<file path="src/rtl/alu_issue_ctrl_pkg.sv">
// Shared constants for the ALU issue controller: FSM state encoding and
// the operation codes understood by the external ALU.
package alu_issue_ctrl_pkg;

  localparam logic [1:0] S_IDLE = 2'd0;
  localparam logic [1:0] S_EXEC = 2'd1;
  localparam logic [1:0] S_DONE = 2'd2;

  localparam logic OP_ADD = 1'b0;
  localparam logic OP_AND = 1'b1;

endpackage

</file>
<file path="src/rtl/alu_issue_ctrl.sv">
// Issue controller for an external combinational ALU: accepts one request,
// drives the ALU for one cycle, holds the captured result until consumed.
module alu_issue_ctrl
  import alu_issue_ctrl_pkg::*;
#(
  parameter int unsigned WIDTH = 4,
  parameter int unsigned CNT_W = 8
) (
  input  logic             iClk,
  input  logic             iRst_n,
  input  logic             iValid,
  output logic             oReady,
  input  logic [WIDTH-1:0] iOpA,
  input  logic [WIDTH-1:0] iOpB,
  input  logic             iOp,
  output logic [WIDTH-1:0] oAluA,
  output logic [WIDTH-1:0] oAluB,
  output logic             oAluSel,
  input  logic [WIDTH-1:0] iAluResult,
  output logic             oValid,
  input  logic             iReady,
  output logic [WIDTH-1:0] oResult,
  output logic             oOp,
  output logic [CNT_W-1:0] oCount
);

  logic [1:0] state;

  always_ff @(posedge iClk) begin
    if (!iRst_n) begin
      state   <= S_IDLE;
      oAluA   <= '0;
      oAluB   <= '0;
      oAluSel <= 1'b0;
      oResult <= '0;
      oOp     <= 1'b0;
      oCount  <= '0;
    end else begin
      case (state)
        S_IDLE: begin
          if (iValid) begin
            oAluA   <= iOpA;
            oAluB   <= iOpB;
            oAluSel <= iOp;
            state   <= S_EXEC;
          end
        end
        S_EXEC: begin
          // ALU drive registers are stable here, so its result is settled.
          oResult <= iAluResult;
          oOp     <= oAluSel;
          state   <= S_DONE;
        end
        S_DONE: begin
          if (iReady) begin
            oCount <= oCount + CNT_W'(1);
            state  <= S_IDLE;
          end
        end
        default: state <= S_IDLE;
      endcase
    end
  end

  always_comb begin
    oReady = (state == S_IDLE);
    oValid = (state == S_DONE);
  end

endmodule

</file>
<file path="config.mk">
export PLATFORM = asap7
export DESIGN_NAME = alu_issue_ctrl
export DESIGN_NICKNAME = d
export VERILOG_FILES = /design/src/rtl/alu_issue_ctrl_pkg.sv /design/src/rtl/alu_issue_ctrl.sv
export SDC_FILE = /design/constraint.sdc
export NUM_CORES = 1
export LEC_CHECK = 0
export BUFFER_PORTS_ARGS = -buffer_cell BUFx2_ASAP7_75t_R
export CAP_MARGIN = 15
export CORE_UTILIZATION = 55
export CORNER = WC
export DETAILED_ROUTE_END_ITERATION = 7
export GPL_ROUTABILITY_DRIVEN = 0
export PLACE_DENSITY_LB_ADDON = 0.08
export SLEW_MARGIN = 20
export SYNTH_ARGS = -nofsm -noshare
export SYNTH_HDL_FRONTEND = slang
export SYNTH_SLANG_ARGS = --single-unit
</file>
<file path="constraint.sdc">
# times in ps, capacitances in fF
create_clock -name iClk -period 935 [get_ports iClk]
set_input_delay 140.25 -clock iClk [delete_from_list [all_inputs] [get_ports iClk]]
set_output_delay 140.25 -clock iClk [all_outputs]
set_load 2 [all_outputs]
</file>
* Word-level counts from Yosys, hierarchy flattened
Cells that the tools add are included.
** Operators by class
- $add $sub $neg :: 1
- Eq/ne operators :: 4
- Mux-type cells :: 3
- Reduce and logical (&&, ||, !) cells :: 4
** Operator list (count)
- $add A8 B1 Y8 const B :: 1
- $pmux W2 S3 :: 1
- $reduce_and A2 Y1 :: 3
- $mux W2 :: 2
- $eq A2 B1 Y1 const B :: 1
- $eq A2 B2 Y1 const B :: 1
- $logic_not A2 Y1 :: 1
- $ne A2 B1 Y1 const B :: 1
- $ne A2 B2 Y1 const B :: 1
** Storage, ports and cells
- Register bits :: 24
- Input port bits :: 17
- Output and inout bits :: 24
- Logic and storage cells :: 19

* Longest topological paths before layout
Gate-level depths: netlist of the first run.
- Word-level depth :: 3
- Depth in mapped cells :: 5
- Gate-level depth less buffers :: 4

* Worst setup path after synthesis of the first run
Ideal clock, no wire load.
- Path type :: reg-to-reg
- Start :: reg oCount[2]
- End :: reg oCount[7]
- Library setup time :: 28.3 ps
- Arrival time :: 290.9 ps
- Data required time :: 906.7 ps
- Setup slack :: 615.8 ps
- Stages on the path, launching flop included :: 5
- Buffers on the path :: 0
- Clock period less this slack :: 319.2 ps
- Cell sequence :: DFFHQNx1 OR4x2 INVx3 AND5x2 OA21x2
** On the way
- Word-level cells in the longest chain between the ends :: 1
** Ends and longest elaborated chain
- start: declaration :: RTL line alu_issue_ctrl.sv:24 : output logic [CNT_W-1:0] oCount
- start signal: assignment :: RTL line alu_issue_ctrl.sv:56 : oCount <= oCount + CNT_W'(1);
- $add A8 B1 Y8 :: RTL line alu_issue_ctrl.sv:56
No other way between the ends.
A chain may end at the register's enable or synchronous reset.

* Worst setup path after layout of the first run
- Start :: reg state[1]
- End :: out oReady
** On the way
- Word-level cells in the longest chain between the ends :: 1
** Ends and longest elaborated chain
- start: declaration :: RTL line alu_issue_ctrl.sv:27 : logic [1:0] state;
- start signal: assignment :: RTL line alu_issue_ctrl.sv:31 : state <= S_IDLE;
- start signal: assignment :: RTL line alu_issue_ctrl.sv:45 : state <= S_EXEC;
- start signal: assignment :: RTL line alu_issue_ctrl.sv:52 : state <= S_DONE;
- $logic_not A2 Y1 :: RTL line alu_issue_ctrl.sv:66 : oReady = (state == S_IDLE);
- end: declaration :: RTL line alu_issue_ctrl.sv:12 : output logic oReady,
No other way between the ends.

==> impl_metrics.yaml, run 1 <==
status:
  status: "finished clean"
timing:
  setup_viol: 0
  slew_headroom: 0.614
  rsz0062_at_grt: "false"
  hold_slack_ps: 104
  worst_clock_skew_ps: 5.79
  post-route-period-util: 0.510
  hold_viol_final: 0
  tns_ps: 0
  period_needed_ps: 477
  max_slew.worst_pin.slew_ps: 124
  fmax_mhz: 2100
  slew_violations: 0
logic_synthesis:
  synthTopCellsByArea: "DFFHQNx1 (42%), OA211x2 (9.8%), AO21x1 (8.4%), BUFx2 (7.4%), INVx1 (5.8%)"
  synth_nets: 150
  syn_area_um2: 16.7
  synth_seq_cells: 24
  syn_inst: 133
  synth_area_leader_cell: "DFFHQNx1"
  synth_top_cell_area_share: 0.418
  yosysWarnings: 1
  syn-mean-instance-area_um2: 0.126
  yosysSeqAreaShare: 0.418
  yosys.cell_types.count: 25
place:
  dp_hpwl_um: 217
  portBuffers: 40
  dp.cells: 194
final_layout:
  area_growth_pct: 17.3
  instances_no_fill: 198
  n_fill_cell: 174
  fin_nets: 176
  drive_gt1_frac: 0.506
  antenna_cells: 0
detailed_routing:
  postRouteAntennaNets: 0
  first_iter_violations: 22
  vias: 1177
  drcViolationCount: 0
  wl_per_cell_um: 1.44
  wirelength_um: 286
  m2_length_um: 108
  dr_wl_m3_um: 135
  m4_length_um: 25
  viasPerCell: 5.94
  dr.pass1.iters: 2
clock_network:
  cts_made_buffers: 3
  cts_tree: "built"
  cts.clk_slew.worst_paths_ps: 62
  ctsHtreeMaxLevel: 1
  clk_latency_ps: 72
  clockBufferDepth: 2
  cts_resized: 0
  cts_hold_buf: 0
  clockRootBuffer: "BUFx2"
  clkSinkCount: 24
  postCtsSetupBuffers: 0
floorplan:
  die_h_um: 7.51
  ioPinCount: 41
  die_area_um2: 56.5
  core_um2: 29.5
  start_util: 0.568
  die_w_um: 7.51
  rows: 20
global_routing:
  grt_pass1_wl_um: 471
  gr-total-overflow: 0
  grt_usage: 0.0633
  grt_max_degree: 25
  grt_pass1_vias: 1122
worst_setup_path:
  worstPathMaxFanout: 12
  cp.required_ps: 795
  timing.rr.start: "state[1]$_SDFFE_PN0P_"
  arrival_ps: 337
  criticalPathCategory: "flip-flop to output pin"
  crit_start: "state[1]$_SDFFE_PN0P_"
  crit_path_end_kind: "output pin"
  cp-start-kind: "flip-flop"
power_and_ir_drop:
  ir_drop_mv: 1.24
  p_total_w: 0.0000463
  static-leakage-power_nw: 246
  power_density_nw_per_um2: 2360
run:
  drv_cap: 0
hold_path:
  min_path_type: "input port to flip-flop"
  min_from: "iValid"
[synthesized netlist by cell type (all sizes together)]
library cell	count
AND2	3
AND3	6
AND4	2
AND5	2
AO21	16
AOI21	2
BUF	19
DFFHQN	24
INV	27
NAND2	3
NOR2	1
OA21	5
OA211	14
OA31	2
OR2	1
OR3	2
OR4	2
OR5	1
XNOR2	1
[per-stage QoR]
stage	cell area, um^2	worst slack, ps	utilization
6_report	19.6	458	0.666
5_1_grt	19.6	440	0.666
4_1_cts	19.6	454	0.666
3_5_place_dp	19.3	549	0.654
3_3_place_gp	19.3	551	0.654
2_1_floorplan	16.7	616	-
[layout by cell type, fill, tap and decap left out]
master	n
OA31x2	2
INVx1	22
AND3x2	1
OR2x2	1
DFFHQNx1	24
BUFx4f	1
OR5x1	1
AND4x2	1
OA211x2	14
AND3x1	5
NAND2x1	3
BUFx2	43
INVx2	4
AOI21x1	2
AND4x1	1
INVx3	1
AND2x2	3
AO21x1	16
OR4x2	1
OA21x2	5
AND5x2	2
OR3x1	2
XNOR2x2	1
OR4x1	1
NOR2x1	1
[final timing paths]
path,to,slack (ps),cells after the start
setup reg to reg,oAluA[3]$_SDFFE_PN0P_,584,3
setup / recovery,oReady,458,2
hold / removal,state[0]$_SDFFE_PN0P_,104,2
hold reg to reg,oCount[1]$_SDFFE_PN0P_,109,2
[layout make-up]
| class | count | area, um^2 | area share |
|---|---|---|---|
| tap | 40 | 1.17 | 0.0595 |
| inverter | 27 | 1.27 | 0.0647 |
| clock buffer | 4 | 0.335 | 0.0171 |
| sequential | 24 | 7.00 | 0.357 |
| timing repair buffer | 40 | 2.92 | 0.149 |
| multi-input combinational | 63 | 6.93 | 0.353 |
[power breakdown]
group	total, W	switching (W)	leakage (nW)	internal (W)
combinational	0.00000887	0.00000418	177	0.00000451
sequential	0.0000262	0.000000617	64.4	0.0000256
clock	0.0000112	0.00000707	4.71	0.00000411
[metal layers]
layer	global-route usage	vias up	part of all wire
M1	-	482	-
M2	0.133	597	0.38
M3	0.122	71	0.47
M4	0.0237	27	0.087
M5	0.0323	0	0.059
M6	0	0	0
M7	0	-	0
[registers in the layout (all words and copies together) (netlist names)]
signal   cells
oCount       8
oAluA        4
oAluB        4
oResult      4
state        2
oAluSel      1
oOp          1
[critical path: stages (launching register included)]
cell      delay (ps)
DFFHQNx1         139
AND2x2            78
BUFx2             46
[kinds of logic (layout without fill, tap and decap cells)]
group           after synthesis  after routing  synth area share
xor+xnor                      1              1           0.00959
compound gates               39             39             0.252
buf+inv                      46             71             0.167
flops                        24             24             0.418
simple gates                 23             23             0.153
Power figures use the tool's default switching activity.
==> run 2, diff against run 1 <==
- CORE_UTILIZATION: 55 -> 46
- clock period: 935 -> 390 ps (I/O delays scaled with it)
==> run 2 against run 1 <==
  * Die area up 14%
  * Clock skew up 0.38 ps
  * Sequential power up 140%
  * Setup slack worse by 430 ps
  * Final cell count up 2.5%
  * Register-to-register slack worse by 530 ps
  * Utilization down 11 points
  * Global-route usage down 0.76 points
==> impl_metrics.yaml, run 2 (synthesized netlist as in run 1, its figures left out) <==
status:
  status: "finished clean"
hold_path:
  hold-path-endpoint: "state[0]$_SDFFE_PN0P_"
  min_path_type: "input port to flip-flop"
  min_from: "iValid"
  whs_path_depth: 2
clock_network:
  cts_made_buffers: 3
  postCtsSetupBuffers: 0
  cts_hold_buf: 0
  ctsHtreeMaxLevel: 1
  clk_latency_ps: 71
  cts_resized: 0
  cts_tree: "built"
  clockBufferDepth: 2
  clkSinkCount: 24
  clockRootBuffer: "BUFx2"
  cts.clk_slew.worst_paths_ps: 61
detailed_routing:
  postRouteAntennaNets: 0
  viasPerCell: 5.70
  dr_wl_m3_um: 129
  m4_length_um: 30
  drcViolationCount: 0
  top_layer: "M5"
  vias: 1157
  first_iter_violations: 11
  wirelength_um: 284
  dr.pass1.iters: 2
  wl_per_cell_um: 1.40
  m2_length_um: 108
worst_setup_path:
  r2r_cells: 4
  critPathTopFamily: "flip-flops"
  arrival_ps: 307
  cpMaxStageDelayCell: "DFFHQNx1"
  worstPathCellList: "AND2x2, BUFx2"
  worst-path-buf-inv: 1
  cp.required_ps: 332
  ff2ff_setup_slack_ps: 56
  criticalPathCategory: "flip-flop to output pin"
  reg2reg_to: "oCount[7]$_SDFFE_PN0P_"
  critPathMaxStageDelay_ps: 115
  crit_start: "state[1]$_SDFFE_PN0P_"
  worstPathMaxFanout: 12
  cp-start-kind: "flip-flop"
  crit_path_end_kind: "output pin"
  timing.rr.start: "oCount[2]$_SDFFE_PN0P_"
final_layout:
  post-route-util: 0.556
  largest_reg_flops: 8
  fin_nets: 177
  regMostFlops: "oCount"
  final_cell_mix: "BUFx2 (44), DFFHQNx1 (24), INVx1 (22)"
  layout_commonest_cell: "BUFx2"
  area_growth_pct: 18.4
  antenna_cells: 0
  drive_gt1_frac: 0.509
power_and_ir_drop:
  static-leakage-power_nw: 248
  ir_drop_mv: 1.80
  power_density_nw_per_um2: 5570
timing:
  fmax_mhz: 2740
  tns_ps: 0
  slew_headroom: 0.662
  hold_viol_final: 0
  rsz0062_at_grt: "false"
  setup_viol: 0
  worst_clock_skew_ps: 6.17
  period_needed_ps: 365
  max_slew.worst_pin.slew_ps: 108
  slew_violations: 0
  post-route-period-util: 0.936
floorplan:
  ioPinCount: 41
  die_area_um2: 64.5
  die_h_um: 8.03
  die_w_um: 8.03
  rows: 22
  core_um2: 35.6
  start_util: 0.470
place:
  dp_hpwl_um: 217
  portBuffers: 40
global_routing:
  gr-total-overflow: 0
  grt_max_degree: 25
  grt_pass1_wl_um: 470
  grt_pass1_vias: 1186
  grt_usage: 0.0558
run:
  drv_cap: 0
-- run 2: changes by cell type in the layout (fill, tap and decap cells not counted) --
cell	before	now
BUFx2	43	44
-- run 2: per-stage QoR --
| stage | hold WS (ps) | area, um^2 | instances | power, W | setup WS [ps] |
|---|---|---|---|---|---|
| after CTS | 21.5 | 19.8 | 203 | 0.000111 | 20.6 |
| after detailed placement | 110 | 19.5 | 199 | 0.0000864 | 60.9 |
| after global placement | 111 | 19.5 | 199 | 0.0000863 | 65.8 |
| final | 24.1 | 19.8 | 203 | 0.000110 | 24.8 |
| after global routing | 19.2 | 19.8 | 203 | 0.000114 | 10.4 |
| after floorplan | 75.8 | 16.7 | 133 | 0.0000830 | 70.8 |
-- run 2: per-layer routing --
metal  up-vias  track usage
M6           0            0
M1         484            -
M5           0       0.0278
M4          23       0.0352
M2         587        0.107
M7           -            0
M3          63        0.105
-- run 2: cell type report --
class | count | area, um^2
well taps | 44 | 1.28
flip-flops and latches | 24 | 7.00
repair buffers | 41 | 2.99
clock buffers | 4 | 0.335
multi-input cells | 63 | 6.93
inverters | 27 | 1.27
fillers | 194 | 15.8
-- run 2: report_power, final --
group | leakage, nW | switching [W] | internal [W]
Combinational | 179 | 0.0000101 | 0.0000109
Sequential | 64.4 | 0.00000131 | 0.0000613
Clock | 4.71 | 0.0000167 | 0.00000985
-- run 2: how the worst max path moves through the flow --
stage	depth (start not counted)	endpoint
after floorplan	4	oCount[7]$_SDFFE_PN0P_
after global placement	4	oCount[7]$_SDFFE_PN0P_
after detailed placement	4	oCount[7]$_SDFFE_PN0P_
after CTS	2	oReady
after global routing	2	oReady
final	2	oReady
-- run 2: worst reg2reg max path, stage delays in order, from the launching register on --
cell,delay (ps)
DFFHQNx1,115
OR4x2,94
INVx3,21
AND5x2,60
OA21x2,31
==> run 3, diff against run 2 <==
==> constraint.sdc (replaced) <==
# times in ps, capacitances in fF
create_clock -name iClk -period 390 [get_ports iClk]
set_input_delay 19.5 -clock iClk [delete_from_list [all_inputs] [get_ports iClk]]
set_output_delay 19.5 -clock iClk [all_outputs]
set_load 2 [all_outputs]
==> run 3 against run 2 <==
  * Final area increased by 5.5%
  * Sequential cell count unchanged
  * Non-clock buffer count increased by 15
  * Register-to-register slack about the same
  * Sequential share of layout area decreased by 1.8 points
  * Combinational power increased by 9.9%
  * Clock skew decreased by 0.42 ps
  * Critical path depth increased by 2
  * Via count increased by 5.7%
  * Setup slack improved by 32 ps
  * Clock-buffer cell count unchanged
  * Largest power group unchanged
==> impl_metrics.yaml, run 3 (synthesized netlist as in run 1, its figures left out) <==
detailed_routing:
  first_iter_violations: 4
  dr.pass1.iters: 2
  wirelength_um: 300
  wl_per_cell_um: 1.38
  drcViolationCount: 0
  vias: 1223
  postRouteAntennaNets: 0
  viasPerCell: 5.61
worst_setup_path:
  cp.required_ps: 449
  timing.rr.start: "oCount[2]$_SDFFE_PN0P_"
  arrival_ps: 392
  crit_path_end_kind: "flip-flop"
  ff2ff_setup_slack_ps: 57
  r2r_cells: 4
  criticalPathCategory: "flip-flop to flip-flop"
  crit_path_end: "oCount[7]$_SDFFE_PN0P_"
  crit_start: "oCount[2]$_SDFFE_PN0P_"
  worstPathMaxFanout: 5
  reg2reg_to: "oCount[7]$_SDFFE_PN0P_"
  cp-start-kind: "flip-flop"
timing:
  slew_violations: 0
  rsz0062_at_grt: "false"
  post-route-period-util: 0.855
  hold_viol_final: 0
  hold_slack_ps: 5.95
  fin_ws_ps: 56.5
  worst_clock_skew_ps: 5.75
  tns_ps: 0
  slew_headroom: 0.648
  fmax_mhz: 3000
  max_slew.worst_pin.slew_ps: 113
  period_needed_ps: 333
  setup_viol: 0
global_routing:
  grt_pass1_vias: 1239
  gr-total-overflow: 0
  grt_pass1_wl_um: 504
  grt_max_degree: 25
  grt_usage: 0.0598
power_and_ir_drop:
  static-leakage-power_nw: 262
  power_density_nw_per_um2: 5380
  ir_drop_mv: 1.90
  p_total_w: 0.000112
final_layout:
  post-route-util: 0.587
  ff_latch_area_um2: 7.00
  area_growth_pct: 24.9
  multi_input_area_um2: 6.93
  largest_reg_flops: 8
  drive_gt1_frac: 0.552
  n_fill_cell: 191
  layout_commonest_cell: "BUFx2"
  final_cell_mix: "BUFx2 (59), DFFHQNx1 (24), INVx1 (22)"
  fin_nets: 192
  regMostFlops: "oCount"
  antenna_cells: 0
run:
  drv_cap: 0
hold_path:
  min_path_type: "input port to flip-flop"
  min_from: "iRst_n"
clock_network:
  clk_latency_ps: 71
  cts_tree: "built"
  clockBufferDepth: 2
  cts_made_buffers: 3
  postCtsSetupBuffers: 0
  cts.clk_slew.worst_paths_ps: 62
  clkSinkCount: 24
  clockRootBuffer: "BUFx2"
  ctsHtreeMaxLevel: 1
place:
  portBuffers: 40
  place_worst_setup_slack_ps: 60.9
  dp_hpwl_um: 217
floorplan:
  core_um2: 35.6
  die_w_um: 8.03
  ioPinCount: 41
  die_area_um2: 64.5
  die_h_um: 8.03
  start_util: 0.470
  rows: 22
status:
  status: "finished clean"
[run 3: changes by cell type in the layout (fill, tap and decap cells not counted)]
cell | before | now
BUFx2 | 44 | 59
[run 3: how the worst min path moves through the flow]
stage | slack [ps] | cells past startpoint | end
after detailed placement | 74 | 2 | state[0]$_SDFFE_PN0P_
final | 6 | 2 | oCount[0]$_SDFFE_PN0P_
after floorplan | 37 | 2 | state[1]$_SDFFE_PN0P_
after global routing | 5 | 2 | oCount[1]$_SDFFE_PN0P_
after global placement | 73 | 2 | state[0]$_SDFFE_PN0P_
after CTS | 4 | 2 | oCount[1]$_SDFFE_PN0P_
[run 3: per-layer routing]
layer | routed length (um) | GRT usage
M2 | 118 | 0.119
M3 | 140 | 0.117
M4 | 24 | 0.0283
M5 | 17 | 0.0297
M6 | 0 | 0
M7 | 0 | 0
[run 3: what timing repair did]
item | 4_1_cts | 5_1_grt
hold endpoints to repair | 15 | 0
resized for setup | 0 | 0
hold buffers | 15 | 0
[run 3: worst max-delay path, cell delays in order (launching register included)]
cell	delay, ps
DFFHQNx1	115
OR4x2	93
INVx3	21
AND5x2	60
OA21x2	31
[run 3: area by class of cell]
type	instances	area share
flip-flops and latches	24	0.335
multi-input cells	63	0.331
repair buffers	56	0.195
well taps	44	0.0614
inverters	27	0.0607
clock buffers	4	0.0161
[run 3: metrics by stage]
step,cells,area [um^2]
after floorplan,133,16.7
after global placement,199,19.5
after detailed placement,199,19.5
after CTS,218,20.9
after global routing,218,20.9
final,218,20.9
[run 3: where the power goes]
part / switching [W] / internal (W) / total, W
Clock: 0.0000166 / 0.00000985 / 0.0000265
Combinational: 0.0000107 / 0.0000124 / 0.0000233
Sequential: 0.00000132 / 0.0000613 / 0.0000626
